<file path="src/rtl/logo_overlay_pkg.sv">
// Shared constants and types for the logo overlay display stage.
// The logo dimensions live here so the logo image block can use the same
// row stride (LOGO_W) as the address generator.
// Optional feature macro: LOGO_TRANSPARENT_EN (colour-keyed transparency).
package logo_overlay_pkg;

    // Visible screen area (640x480 VGA).
    localparam int H_VISIBLE = 640;
    localparam int V_VISIBLE = 480;

    // Logo image geometry; LOGO_W is also the ROM row stride.
    localparam int LOGO_W = 250;
    localparam int LOGO_H = 100;

    // Horizontal placement: centred, (640-250)/2.
    localparam int LOGO_X0 = 195;

    // Vertical animation: start fully off-screen and slide up to TARGET_Y.
    localparam int START_Y  = 480;
    localparam int TARGET_Y = 100;
    localparam int STEP     = 4;

    // 12-bit RGB colour (4 bits per channel).
    typedef logic [11:0] color_t;

    // Colour treated as transparent when LOGO_TRANSPARENT_EN is defined.
    localparam color_t KEY_CLR = 12'h0F0;

    // Origin animation states.
    typedef enum logic {
        ST_SLIDE = 1'b0,
        ST_HOLD  = 1'b1
    } origin_state_t;

    // Zero-extend a scan coordinate so range compares cannot wrap.
    function automatic logic [10:0] ext11(input logic [9:0] v);
        return {1'b0, v};
    endfunction

endpackage

</file>
<file path="src/rtl/logo_overlay_if.sv">
// Signal bundle between the scan-timing source / logo ROM and the overlay.
// Transfer semantics: there is no valid/ready handshake. Exactly one pixel
// is presented per clock and accepted unconditionally; rom_clr must carry
// the ROM data for the logo_x/logo_y presented one cycle earlier.
interface logo_overlay_if;
    import logo_overlay_pkg::*;

    logic [9:0]    pix_x;
    logic [8:0]    pix_y;
    logic          video_on_in;
    logic          hsync_in;
    logic          vsync_in;
    color_t        bg_clr;
    logic          restart;
    color_t        rom_clr;

    logic [9:0]    logo_x;
    logic [8:0]    logo_y;
    color_t        rgb;
    logic          hsync;
    logic          vsync;
    logic          settled;

    // Observation of the origin animation (current origin and FSM state).
    logic [8:0]    dbg_org_y;
    origin_state_t dbg_state;

    // Timing source / ROM side.
    modport master (
        output pix_x, pix_y, video_on_in, hsync_in, vsync_in, bg_clr,
               restart, rom_clr,
        input  logo_x, logo_y, rgb, hsync, vsync, settled,
               dbg_org_y, dbg_state
    );

    // Overlay stage side.
    modport slave (
        input  pix_x, pix_y, video_on_in, hsync_in, vsync_in, bg_clr,
               restart, rom_clr,
        output logo_x, logo_y, rgb, hsync, vsync, settled,
               dbg_org_y, dbg_state
    );

endinterface

</file>
<file path="src/rtl/logo_overlay_origin_fsm.sv">
// Vertical origin animation for the logo: detects the once-per-frame tick
// in vertical blanking, slides the origin up by STEP per frame until it
// reaches TARGET_Y, then holds. A restart pulse replays the slide-in.
module logo_origin_fsm
    import logo_overlay_pkg::*;
(
    input  logic          clk,
    input  logic          rst,
    input  logic [9:0]    pix_x_i,
    input  logic [8:0]    pix_y_i,
    input  logic          restart_i,
    output logic [8:0]    org_y_o,
    output logic          settled_o,
    output origin_state_t state_o
);

    // Tick sits at the start of the first blanking line, so the origin
    // never moves while a visible frame is being drawn.
    logic tick;
    assign tick = (pix_x_i == 10'd0) && (pix_y_i == 9'(V_VISIBLE));

    origin_state_t state_q;
    logic [8:0]    org_y_q;
    logic          settled_q;

    // Origin state machine: reset > restart > frame tick.
    always_ff @(posedge clk) begin
        if (rst) begin
            state_q   <= ST_SLIDE;
            org_y_q   <= 9'(START_Y);
            settled_q <= 1'b0;
        end else if (restart_i) begin
            state_q   <= ST_SLIDE;
            org_y_q   <= 9'(START_Y);
            settled_q <= 1'b0;
        end else begin
            case (state_q)
                ST_SLIDE: begin
                    if (tick) begin
                        if (org_y_q <= 9'(TARGET_Y + STEP)) begin
                            // Clamp exactly onto the target instead of overshooting.
                            org_y_q   <= 9'(TARGET_Y);
                            state_q   <= ST_HOLD;
                            settled_q <= 1'b1;
                        end else begin
                            org_y_q <= org_y_q - 9'(STEP);
                        end
                    end
                end
                ST_HOLD: begin
                    settled_q <= 1'b1;
                end
                default: begin
                    state_q   <= ST_SLIDE;
                    org_y_q   <= 9'(START_Y);
                    settled_q <= 1'b0;
                end
            endcase
        end
    end

    assign org_y_o   = org_y_q;
    assign settled_o = settled_q;
    assign state_o   = state_q;

endmodule

</file>
<file path="src/rtl/logo_overlay.sv">
// Logo overlay display stage. Converts scan coordinates into logo-relative
// ROM addresses, merges the returned logo colour over the background and
// delays the syncs to match. Total latency from pix_x/pix_y to rgb is
// 3 cycles: S1 (address + side-band), S2 (ROM read in flight), output.
// Optional feature macro: LOGO_TRANSPARENT_EN -- when defined, logo pixels
// equal to KEY_CLR show the background instead.
module logo_overlay
    import logo_overlay_pkg::*;
(
    input  logic          clk,
    input  logic          rst,
    logo_overlay_if.slave bus
);

    // ------------------------------------------------------------------
    // Origin animation
    // ------------------------------------------------------------------
    logic [8:0]    org_y;
    logic          settled;
    origin_state_t org_state;

    logo_origin_fsm u_origin (
        .clk       (clk),
        .rst       (rst),
        .pix_x_i   (bus.pix_x),
        .pix_y_i   (bus.pix_y),
        .restart_i (bus.restart),
        .org_y_o   (org_y),
        .settled_o (settled),
        .state_o   (org_state)
    );

    // ------------------------------------------------------------------
    // Logo window detection and address generation
    // ------------------------------------------------------------------
    // 11-bit compares: org_y + LOGO_H can exceed 511 while sliding in.
    logic [10:0] x_ext;
    logic [10:0] y_ext;
    logic [10:0] org_ext;
    logic [10:0] dx;
    logic [10:0] dy;
    logic        in_logo;
    logic [9:0]  logo_x_d;
    logic [8:0]  logo_y_d;

    assign x_ext   = ext11(bus.pix_x);
    assign y_ext   = ext11({1'b0, bus.pix_y});
    assign org_ext = ext11({1'b0, org_y});
    assign dx      = x_ext - 11'(LOGO_X0);
    assign dy      = y_ext - org_ext;

    // Window test and logo-relative address; address parks at 0 outside.
    always_comb begin
        in_logo  = bus.video_on_in
                 && (x_ext >= 11'(LOGO_X0))
                 && (x_ext <  11'(LOGO_X0 + LOGO_W))
                 && (y_ext >= org_ext)
                 && (y_ext <  org_ext + 11'(LOGO_H));
        logo_x_d = '0;
        logo_y_d = '0;
        if (in_logo) begin
            logo_x_d = dx[9:0];
            logo_y_d = dy[8:0];
        end
    end

    // ------------------------------------------------------------------
    // S1: ROM address plus side-band for the same pixel
    // ------------------------------------------------------------------
    logic [9:0] logo_x_q;
    logic [8:0] logo_y_q;
    logic       in_logo_s1_q;
    logic       von_s1_q;
    logic       hs_s1_q;
    logic       vs_s1_q;
    color_t     bg_s1_q;

    // Register the ROM address and everything that must travel with it.
    always_ff @(posedge clk) begin
        if (rst) begin
            logo_x_q     <= '0;
            logo_y_q     <= '0;
            in_logo_s1_q <= 1'b0;
            von_s1_q     <= 1'b0;
            hs_s1_q      <= 1'b1;
            vs_s1_q      <= 1'b1;
            bg_s1_q      <= '0;
        end else begin
            logo_x_q     <= logo_x_d;
            logo_y_q     <= logo_y_d;
            in_logo_s1_q <= in_logo;
            von_s1_q     <= bus.video_on_in;
            hs_s1_q      <= bus.hsync_in;
            vs_s1_q      <= bus.vsync_in;
            bg_s1_q      <= bus.bg_clr;
        end
    end

    // ------------------------------------------------------------------
    // S2: side-band waits here while the ROM returns rom_clr
    // ------------------------------------------------------------------
    logic   in_logo_s2_q;
    logic   von_s2_q;
    logic   hs_s2_q;
    logic   vs_s2_q;
    color_t bg_s2_q;

    // Second delay stage to line up with the one-cycle ROM read.
    always_ff @(posedge clk) begin
        if (rst) begin
            in_logo_s2_q <= 1'b0;
            von_s2_q     <= 1'b0;
            hs_s2_q      <= 1'b1;
            vs_s2_q      <= 1'b1;
            bg_s2_q      <= '0;
        end else begin
            in_logo_s2_q <= in_logo_s1_q;
            von_s2_q     <= von_s1_q;
            hs_s2_q      <= hs_s1_q;
            vs_s2_q      <= vs_s1_q;
            bg_s2_q      <= bg_s1_q;
        end
    end

    // ------------------------------------------------------------------
    // Colour select and output registers
    // ------------------------------------------------------------------
    color_t rgb_d;

    // Blank outside the visible area, logo over background inside it.
    always_comb begin
        rgb_d = '0;
        if (von_s2_q) begin
            if (in_logo_s2_q) begin
`ifdef LOGO_TRANSPARENT_EN
                rgb_d = (bus.rom_clr == KEY_CLR) ? bg_s2_q : bus.rom_clr;
`else
                rgb_d = bus.rom_clr;
`endif
            end else begin
                rgb_d = bg_s2_q;
            end
        end
    end

    color_t rgb_q;
    logic   hs_q;
    logic   vs_q;

    // Final pixel colour and syncs, three cycles after the scan position.
    always_ff @(posedge clk) begin
        if (rst) begin
            rgb_q <= '0;
            hs_q  <= 1'b1;
            vs_q  <= 1'b1;
        end else begin
            rgb_q <= rgb_d;
            hs_q  <= hs_s2_q;
            vs_q  <= vs_s2_q;
        end
    end

    assign bus.logo_x    = logo_x_q;
    assign bus.logo_y    = logo_y_q;
    assign bus.rgb       = rgb_q;
    assign bus.hsync     = hs_q;
    assign bus.vsync     = vs_q;
    assign bus.settled   = settled;
    assign bus.dbg_org_y = org_y;
    assign bus.dbg_state = org_state;

endmodule

</file>
<file path="src/flat_wrapper.sv">
// flat-port wrapper written by rule: the top's interface ports become plain ports
module logo_overlay_flat import logo_overlay_pkg::*;
  (clk, rst, bus_pix_x, bus_pix_y, bus_video_on_in, bus_hsync_in, bus_vsync_in, bus_bg_clr, bus_restart, bus_rom_clr, bus_logo_x, bus_logo_y, bus_rgb, bus_hsync, bus_vsync, bus_settled, bus_dbg_org_y, bus_dbg_state);
  logo_overlay_if bus_i ();
  input  logic clk;
  input  logic rst;
  input wire logic [$bits(bus_i.pix_x)-1:0] bus_pix_x;
  input wire logic [$bits(bus_i.pix_y)-1:0] bus_pix_y;
  input wire logic [$bits(bus_i.video_on_in)-1:0] bus_video_on_in;
  input wire logic [$bits(bus_i.hsync_in)-1:0] bus_hsync_in;
  input wire logic [$bits(bus_i.vsync_in)-1:0] bus_vsync_in;
  input wire logic [$bits(bus_i.bg_clr)-1:0] bus_bg_clr;
  input wire logic [$bits(bus_i.restart)-1:0] bus_restart;
  input wire logic [$bits(bus_i.rom_clr)-1:0] bus_rom_clr;
  output wire logic [$bits(bus_i.logo_x)-1:0] bus_logo_x;
  output wire logic [$bits(bus_i.logo_y)-1:0] bus_logo_y;
  output wire logic [$bits(bus_i.rgb)-1:0] bus_rgb;
  output wire logic [$bits(bus_i.hsync)-1:0] bus_hsync;
  output wire logic [$bits(bus_i.vsync)-1:0] bus_vsync;
  output wire logic [$bits(bus_i.settled)-1:0] bus_settled;
  output wire logic [$bits(bus_i.dbg_org_y)-1:0] bus_dbg_org_y;
  output wire logic [$bits(bus_i.dbg_state)-1:0] bus_dbg_state;
  assign bus_i.pix_x = bus_pix_x;
  assign bus_i.pix_y = bus_pix_y;
  assign bus_i.video_on_in = bus_video_on_in;
  assign bus_i.hsync_in = bus_hsync_in;
  assign bus_i.vsync_in = bus_vsync_in;
  assign bus_i.bg_clr = bus_bg_clr;
  assign bus_i.restart = bus_restart;
  assign bus_i.rom_clr = bus_rom_clr;
  assign bus_logo_x = bus_i.logo_x;
  assign bus_logo_y = bus_i.logo_y;
  assign bus_rgb = bus_i.rgb;
  assign bus_hsync = bus_i.hsync;
  assign bus_vsync = bus_i.vsync;
  assign bus_settled = bus_i.settled;
  assign bus_dbg_org_y = bus_i.dbg_org_y;
  assign bus_dbg_state = bus_i.dbg_state;
  logo_overlay u_core (.clk(clk), .rst(rst), .bus(bus_i));
endmodule
</file>
<file path="config.mk">
export PLATFORM = ihp-sg13g2
export DESIGN_NAME = logo_overlay_flat
export DESIGN_NICKNAME = d
export VERILOG_FILES = /design/src/rtl/logo_overlay_pkg.sv /design/src/rtl/logo_overlay_if.sv /design/src/rtl/logo_overlay_origin_fsm.sv /design/src/rtl/logo_overlay.sv /design/src/flat_wrapper.sv
export SDC_FILE = /design/constraint.sdc
export NUM_CORES = 1
export LEC_CHECK = 0
export BUFFER_PORTS_ARGS = -buffer_cell sg13g2_buf_2
export CAP_MARGIN = 25
export CORE_ASPECT_RATIO = 0.6
export CORE_MARGIN = 20
export CORE_UTILIZATION = 50
export CTS_CLUSTER_DIAMETER = 40
export DETAILED_ROUTE_END_ITERATION = 7
export PLACE_DENSITY = 0.76
export SLEW_MARGIN = 25
export SYNTH_ARGS = -nofsm -noshare
export SYNTH_HDL_FRONTEND = slang
export SYNTH_HIERARCHICAL = 1
export SYNTH_SLANG_ARGS = --single-unit
</file>
<file path="constraint.sdc">
create_clock -name clk -period 3.15 [get_ports clk]
set_input_delay 0.63 -clock clk [delete_from_list [all_inputs] [get_ports clk]]
set_output_delay 0.63 -clock clk [all_outputs]
set_load 0.005 [all_outputs]
</file>
==> results of run 1 <==
-- kinds of logic (layout without fill, tap and decap cells) --
kind of cell	count (synthesis)	count (layout)	synth area share [%]
mux	1	1	0.276
xor+xnor	14	14	3.09
buf+inv	33	152	4.01
compound gates	61	61	9.09
simple gates	194	194	27.9
other cells	4	80	0.442
flops	74	74	55.2
-- per-layer routing --
metal | vias up | track usage [%] | wire (um)
Metal4 | 0 | 0 | 237
Metal2 | 1341 | 17.0 | 5990
Metal3 | 71 | 13.6 | 6800
Metal5 | - | 0 | 0
Metal1 | 1649 | - | -
-- area by class of cell --
cell class / count / area, um^2
repair buffers: 113 / 983
inverters: 16 / 87.1
clock inverters: 6 / 32.7
multi-input cells: 270 / 2650
fillers: 566 / 3550
clock buffers: 17 / 749
tie cells: 80 / 581
flip-flops and latches: 74 / 3630
-- worst paths after layout --
check                         end  cells after the start
max          u_core/bus.logo_x[1]                      8
min               u_core/von_s2_q                      1
max reg2reg  u_core/bus.logo_x[1]                      8
min reg2reg       u_core/von_s2_q                      1
-- registers in the layout (all words and copies together) (netlist names) --
signal,count
u_core/vs_s1_q,1
u_core/in_logo_s2_q,1
u_core/u_origin/settled_o,1
u_core/hs_s2_q,1
u_core/bus.logo_x,10
u_core/bus.hsync,1
u_core/bus.rgb,12
u_core/von_s2_q,1
u_core/bg_s1_q,12
u_core/u_origin/state_o,1
u_core/bus.logo_y,9
u_core/vs_s2_q,1
u_core/u_origin/org_y_o,7
u_core/bus.vsync,1
u_core/in_logo_s1_q,1
u_core/von_s1_q,1
u_core/hs_s1_q,1
u_core/bg_s2_q,12
-- metrics by stage --
| step | setup WS (ns) | instance area (um^2) | hold slack, ns |
|---|---|---|---|
| after detailed placement | 1.12 | 7930 | 0.251 |
| after global routing | 1.31 | 8710 | 0.250 |
| after CTS | 1.42 | 8710 | 0.251 |
| after floorplan | 1.48 | 7120 | 0.246 |
| after global placement | 1.21 | 7930 | 0.249 |
| final | 1.39 | 8710 | 0.246 |
-- layout by cell type, fill, tap and decap left out, drive strengths merged, types with 7 or more instances in the layout --
master / n
nand3: 12
and3: 17
dfrbpq: 74
nor2b: 38
nor4: 13
o21ai: 23
tiehi: 74
nor3: 12
nor2: 24
or2: 8
inv: 22
nand2: 29
and2: 7
nand2b: 22
xnor2: 8
a21oi: 28
buf: 130
-- where the power goes --
part,switching (mW),internal [mW]
Combinational,0.0591,0.0453
Sequential,0.00327,1.28
Clock,0.300,0.764
Total,0.363,2.09
==> metrics.cfg, run 1 <==
[sta]
maxSlewHeadroom_pct=86.1
timing.fmax_ghz=0.568
drv_fanout=1
min_period_ns=1.76
timing.setup.tns_ns=0
skew_ns=0.0183
worst_slew_pin_slew_ns=0.349
setup_viol=0
drv_slew=0
hold_viol=0
rsz0062_at_grt=no
finalCritPeriodShare_pct=55.9

[floorplanning]
die_x_um=188
die_area_mm2=0.0242
start_util_pct=53.6
io_pins=93
rows=22
dieHeight_um=129
core-area_mm2=0.0123
n_tap_cell=0

[global_route]
grt_use_total_pct=7.56
grt_pass1_vias=3225
grt_pass1_wl_um=20400
antenna_found_initial=0
grt_max_degree=17
grt.overflow.total=0

[placed_design]
io_buffer_count=90
dp_cells=553
dpl.hpwl_um=10500
globalplace.congestion=0.562

[yosys]
ys_ff_latch=74
synth_ff_type=dfrbpq_1
synth_area_per_cell_um2=17.2
synthMostInstantiatedCell=dfrbpq_1
synthTopCellsByArea=dfrbpq_1 (55%), nor2b_1 (5.1%), a21oi_1 (3.7%)
synth_common_cells=dfrbpq_1 (74), nor2b_1 (37), nand2_1 (29)
ys_types=35
syn_area_mm2=0.00657
synth_seq_area_share_pct=55.2
synth_warnings=5
postSynthCellCount=381
yosysTopAreaCellShare_pct=55.2
synth_top_area_cell=dfrbpq_1

[clock_network]
hold_buffers=0
cts_tree=done
clkLatencyLatePin_ns=0.30
root_buffer=buf_8
clock-sinks=74
cts_buffer_depth=2
cts_buffers=17
cts_htree_levels=4
cts_setup_buffers=0
clk_pin_slew_ns=0.03
cts_resized=0

[routing]
drt_iter0_markers=139
vias=3061
drc=0
viasPerCell=5.31
drt_first_pass_iters=4
ant_nets=0
wire_per_inst_um=22.6
drt_wl_total_um=13000

[critical_path]
critPathLaunchType=input port
slowest_stage=nor4_2
worstSetupEndpointType=flip-flop
worstPathArrival_ns=1.94
cp_max_fo=8
cp.required_ns=3.33
cpLargestDelayFamily=compound AO/OA/AOI/OAI gates
path_cells=buf_2 > inv_1 > a221oi_1 > a21o_2 > a21oi_2 > nor4_2 > buf_1 > and3_1
rr_startpoint=u_core/u_origin/org_y_o[4]
slowest_delay_ns=0.31
timing.reg2reg.setup_slack_ns=1.47
worst-path-buf-inv=3
critPathLaunch=bus_pix_y[2]
criticalPathCategory=input port to flip-flop

[finish]
nNetsFinal=621
drive_gt1_share_pct=19.8
instances_no_fill=576
fin_util_pct=71.1
antenna_cells=0
area_delta_synth_final_pct=32.6

[run_status]
status=finished, violations left
failed_checks=fanout limit

[job]
drv_cap=0

[pwr]
peakVddDrop_mv=5.50
powerDensity_mw_per_mm2=281
p_leak_nw=282
total_power_mw=2.45

[hold_path]
hold_class=flip-flop to flip-flop
hp-start=u_core/von_s1_q

Note: power is estimated with default switching activity, not from simulation.
==> inputs of run 2 (changes only) <==
==> constraint.sdc (replaced) <==
create_clock -name clk -period 1.73 [get_ports clk]
set_input_delay 0.346 -clock clk [delete_from_list [all_inputs] [get_ports clk]]
set_output_delay 0.346 -clock clk [all_outputs]
set_load 0.005 [all_outputs]
==> run 2 against run 1 <==
Against the previous run: the flow still finishes with violations (fanout limit); global-route usage decreased by 0.078 points; critical path depth unchanged; highest routed layer is now Metal5; critical path type is now flip-flop to flip-flop; via count decreased by 1.3%; non-clock buffer count increased by 3; setup slack got worse by 1.1 ns; largest cell class unchanged.
==> metrics.cfg, run 2 (synthesis gave the netlist of run 1 again) <==
[run_status]
status=finished, violations left
failed_checks=fanout limit

[floorplanning]
start_util_pct=53.6  ; unchanged
io_pins=93  ; unchanged
dieHeight_um=129  ; unchanged
rows=22  ; unchanged
die_x_um=188  ; unchanged
die_area_mm2=0.0242  ; unchanged
n_tap_cell=0  ; unchanged
core-area_mm2=0.0123  ; unchanged

[routing]
drt-metal2-wl_um=6320  ; +5.5%
vias=3020  ; -1.3%
drc=0  ; unchanged
viasPerCell=5.22  ; -1.9%
ant_nets=0  ; unchanged
wl_metal4_um=159  ; -33%
wl_metal3_um=6650  ; -2.1%
drt_first_pass_iters=4  ; unchanged
drt_wl_total_um=13200  ; +0.95%
wire_per_inst_um=22.7  ; +0.43%
drt_iter0_markers=125  ; -10%

[clock_network]
clkLatencyLatePin_ns=0.29  ; about the same
cts_setup_buffers=0  ; unchanged
clock-sinks=74  ; unchanged
cts_buffers=17  ; unchanged
root_buffer=buf_8
clk_pin_slew_ns=0.03  ; about the same
hold_buffers=0  ; unchanged
cts_tree=done
cts_buffer_depth=2  ; unchanged
cts_resized=0  ; unchanged
cts_htree_levels=4  ; unchanged

[sta]
worst_slew_pin_slew_ns=0.333  ; -0.0156 ns
layout_setup_ws_ns=0.243  ; -1.14 ns
timing.setup.tns_ns=0  ; unchanged
hold_viol=0  ; unchanged
drv_fanout=1  ; unchanged
min_period_ns=1.49
finalCritPeriodShare_pct=85.9
timing.fmax_ghz=0.673
drv_slew=0  ; unchanged
maxSlewHeadroom_pct=86.7  ; +0.62 points
setup_viol=0  ; unchanged
skew_ns=0.00528  ; -0.0130 ns
rsz0062_at_grt=no

[global_route]
grt_pass1_vias=3222  ; -0.093%
antenna_found_initial=0  ; unchanged
grt.overflow.total=0  ; unchanged
grt_max_degree=17  ; unchanged
grt_use_total_pct=7.48  ; -0.078 points
grt_pass1_wl_um=20300  ; -0.56%

[critical_path]
cp_max_fo=8  ; unchanged
cpLargestDelayFamily=simple AND/OR/NAND/NOR gates
criticalPathCategory=flip-flop to flip-flop
slowest_stage=dfrbpq_1
slowest_delay_ns=0.25  ; -0.06 ns
critPathLaunchType=flip-flop
worstPathArrival_ns=1.66  ; -0.28 ns
worst-path-buf-inv=2  ; -1
cp.required_ns=1.90  ; -1.43 ns
path_cells=buf_2 > and2_1 > xnor2_1 > nand2_1 > nand4_1 > a22oi_1 > buf_1 > and3_1
worstSetupEndpointType=flip-flop

[placed_design]
dp_cells=556  ; +0.54%
dpl.hpwl_um=10500  ; -0.51%
globalplace.congestion=0.562  ; about the same
io_buffer_count=90  ; unchanged
dp_slack_ns=0.121  ; -0.996 ns

[pwr]
powerDensity_mw_per_mm2=512  ; +82%
peakVddDrop_mv=4.92  ; -11%
total_power_mw=4.47  ; +83%
p_leak_nw=276  ; -2.1%

[job]
drv_cap=0  ; unchanged

[finish]
multi_input_area_mm2=0.00265  ; unchanged
drive_gt1_share_pct=20.0  ; +0.24 points
area_delta_synth_final_pct=33.0
fin_util_pct=71.3  ; +0.21 points
instances_no_fill=579  ; +0.52%
nNetsFinal=624  ; +0.48%
final_cell_mix=buf_2 (92), dfrbpq_1 (74), tiehi (74), nor2b_1 (37), nand2_1 (29)
antenna_cells=0  ; unchanged
layout_commonest_cell=buf_2
nFillCells=576  ; +1.8%
regArea_mm2=0.00363  ; unchanged

[hold_path]
hold_class=input port to flip-flop

[run 2: cell count changes in the layout (fill, tap and decap cells not counted)]
cell,delta
buf_2,+2
buf_1,+1
[run 2: final cells by class]
type	count	area share, %
inverter	16	0.997
multi-input combinational	270	30.3
sequential	74	41.5
timing repair buffer	116	11.5
clock buffer	17	8.58
clock inverter	6	0.374
tie	80	6.65
[run 2: stage by stage]
stage	area, um^2	hold WS [ns]
final	8730	0.213
after global routing	8730	0.199
after CTS	8730	0.204
after detailed placement	7950	0.252
after global placement	7950	0.249
after floorplan	7120	0.246
[run 2: metal layers]
layer / track usage, % / part of all wire, % / vias to the layer above
Metal1: - / - / 1660
Metal2: 16.8 / 48 / 1318
Metal3: 13.5 / 51 / 40
Metal4: 0 / 1.2 / 2
Metal5: 0 / 0.14 / -
[run 2: path summary, 6_finish.rpt]
kind,endpoint,cells past startpoint,from,slack (ns)
hold reg to reg,u_core/bg_s2_q[7],1,u_core/bg_s1_q[7],0.25
setup / recovery,u_core/bus.logo_x[1],8,u_core/u_origin/org_y_o[3],0.24
setup reg to reg,u_core/bus.logo_x[1],8,u_core/u_origin/org_y_o[3],0.24
hold / removal,u_core/bg_s1_q[7],2,bus_bg_clr[7],0.21
[run 2: power by group]
part           switching [mW]  internal (mW)  total (mW)
Clock                   0.560           1.39        1.95
Sequential            0.00688           2.33        2.33
Combinational           0.107         0.0831       0.190
Total                   0.673           3.80        4.47
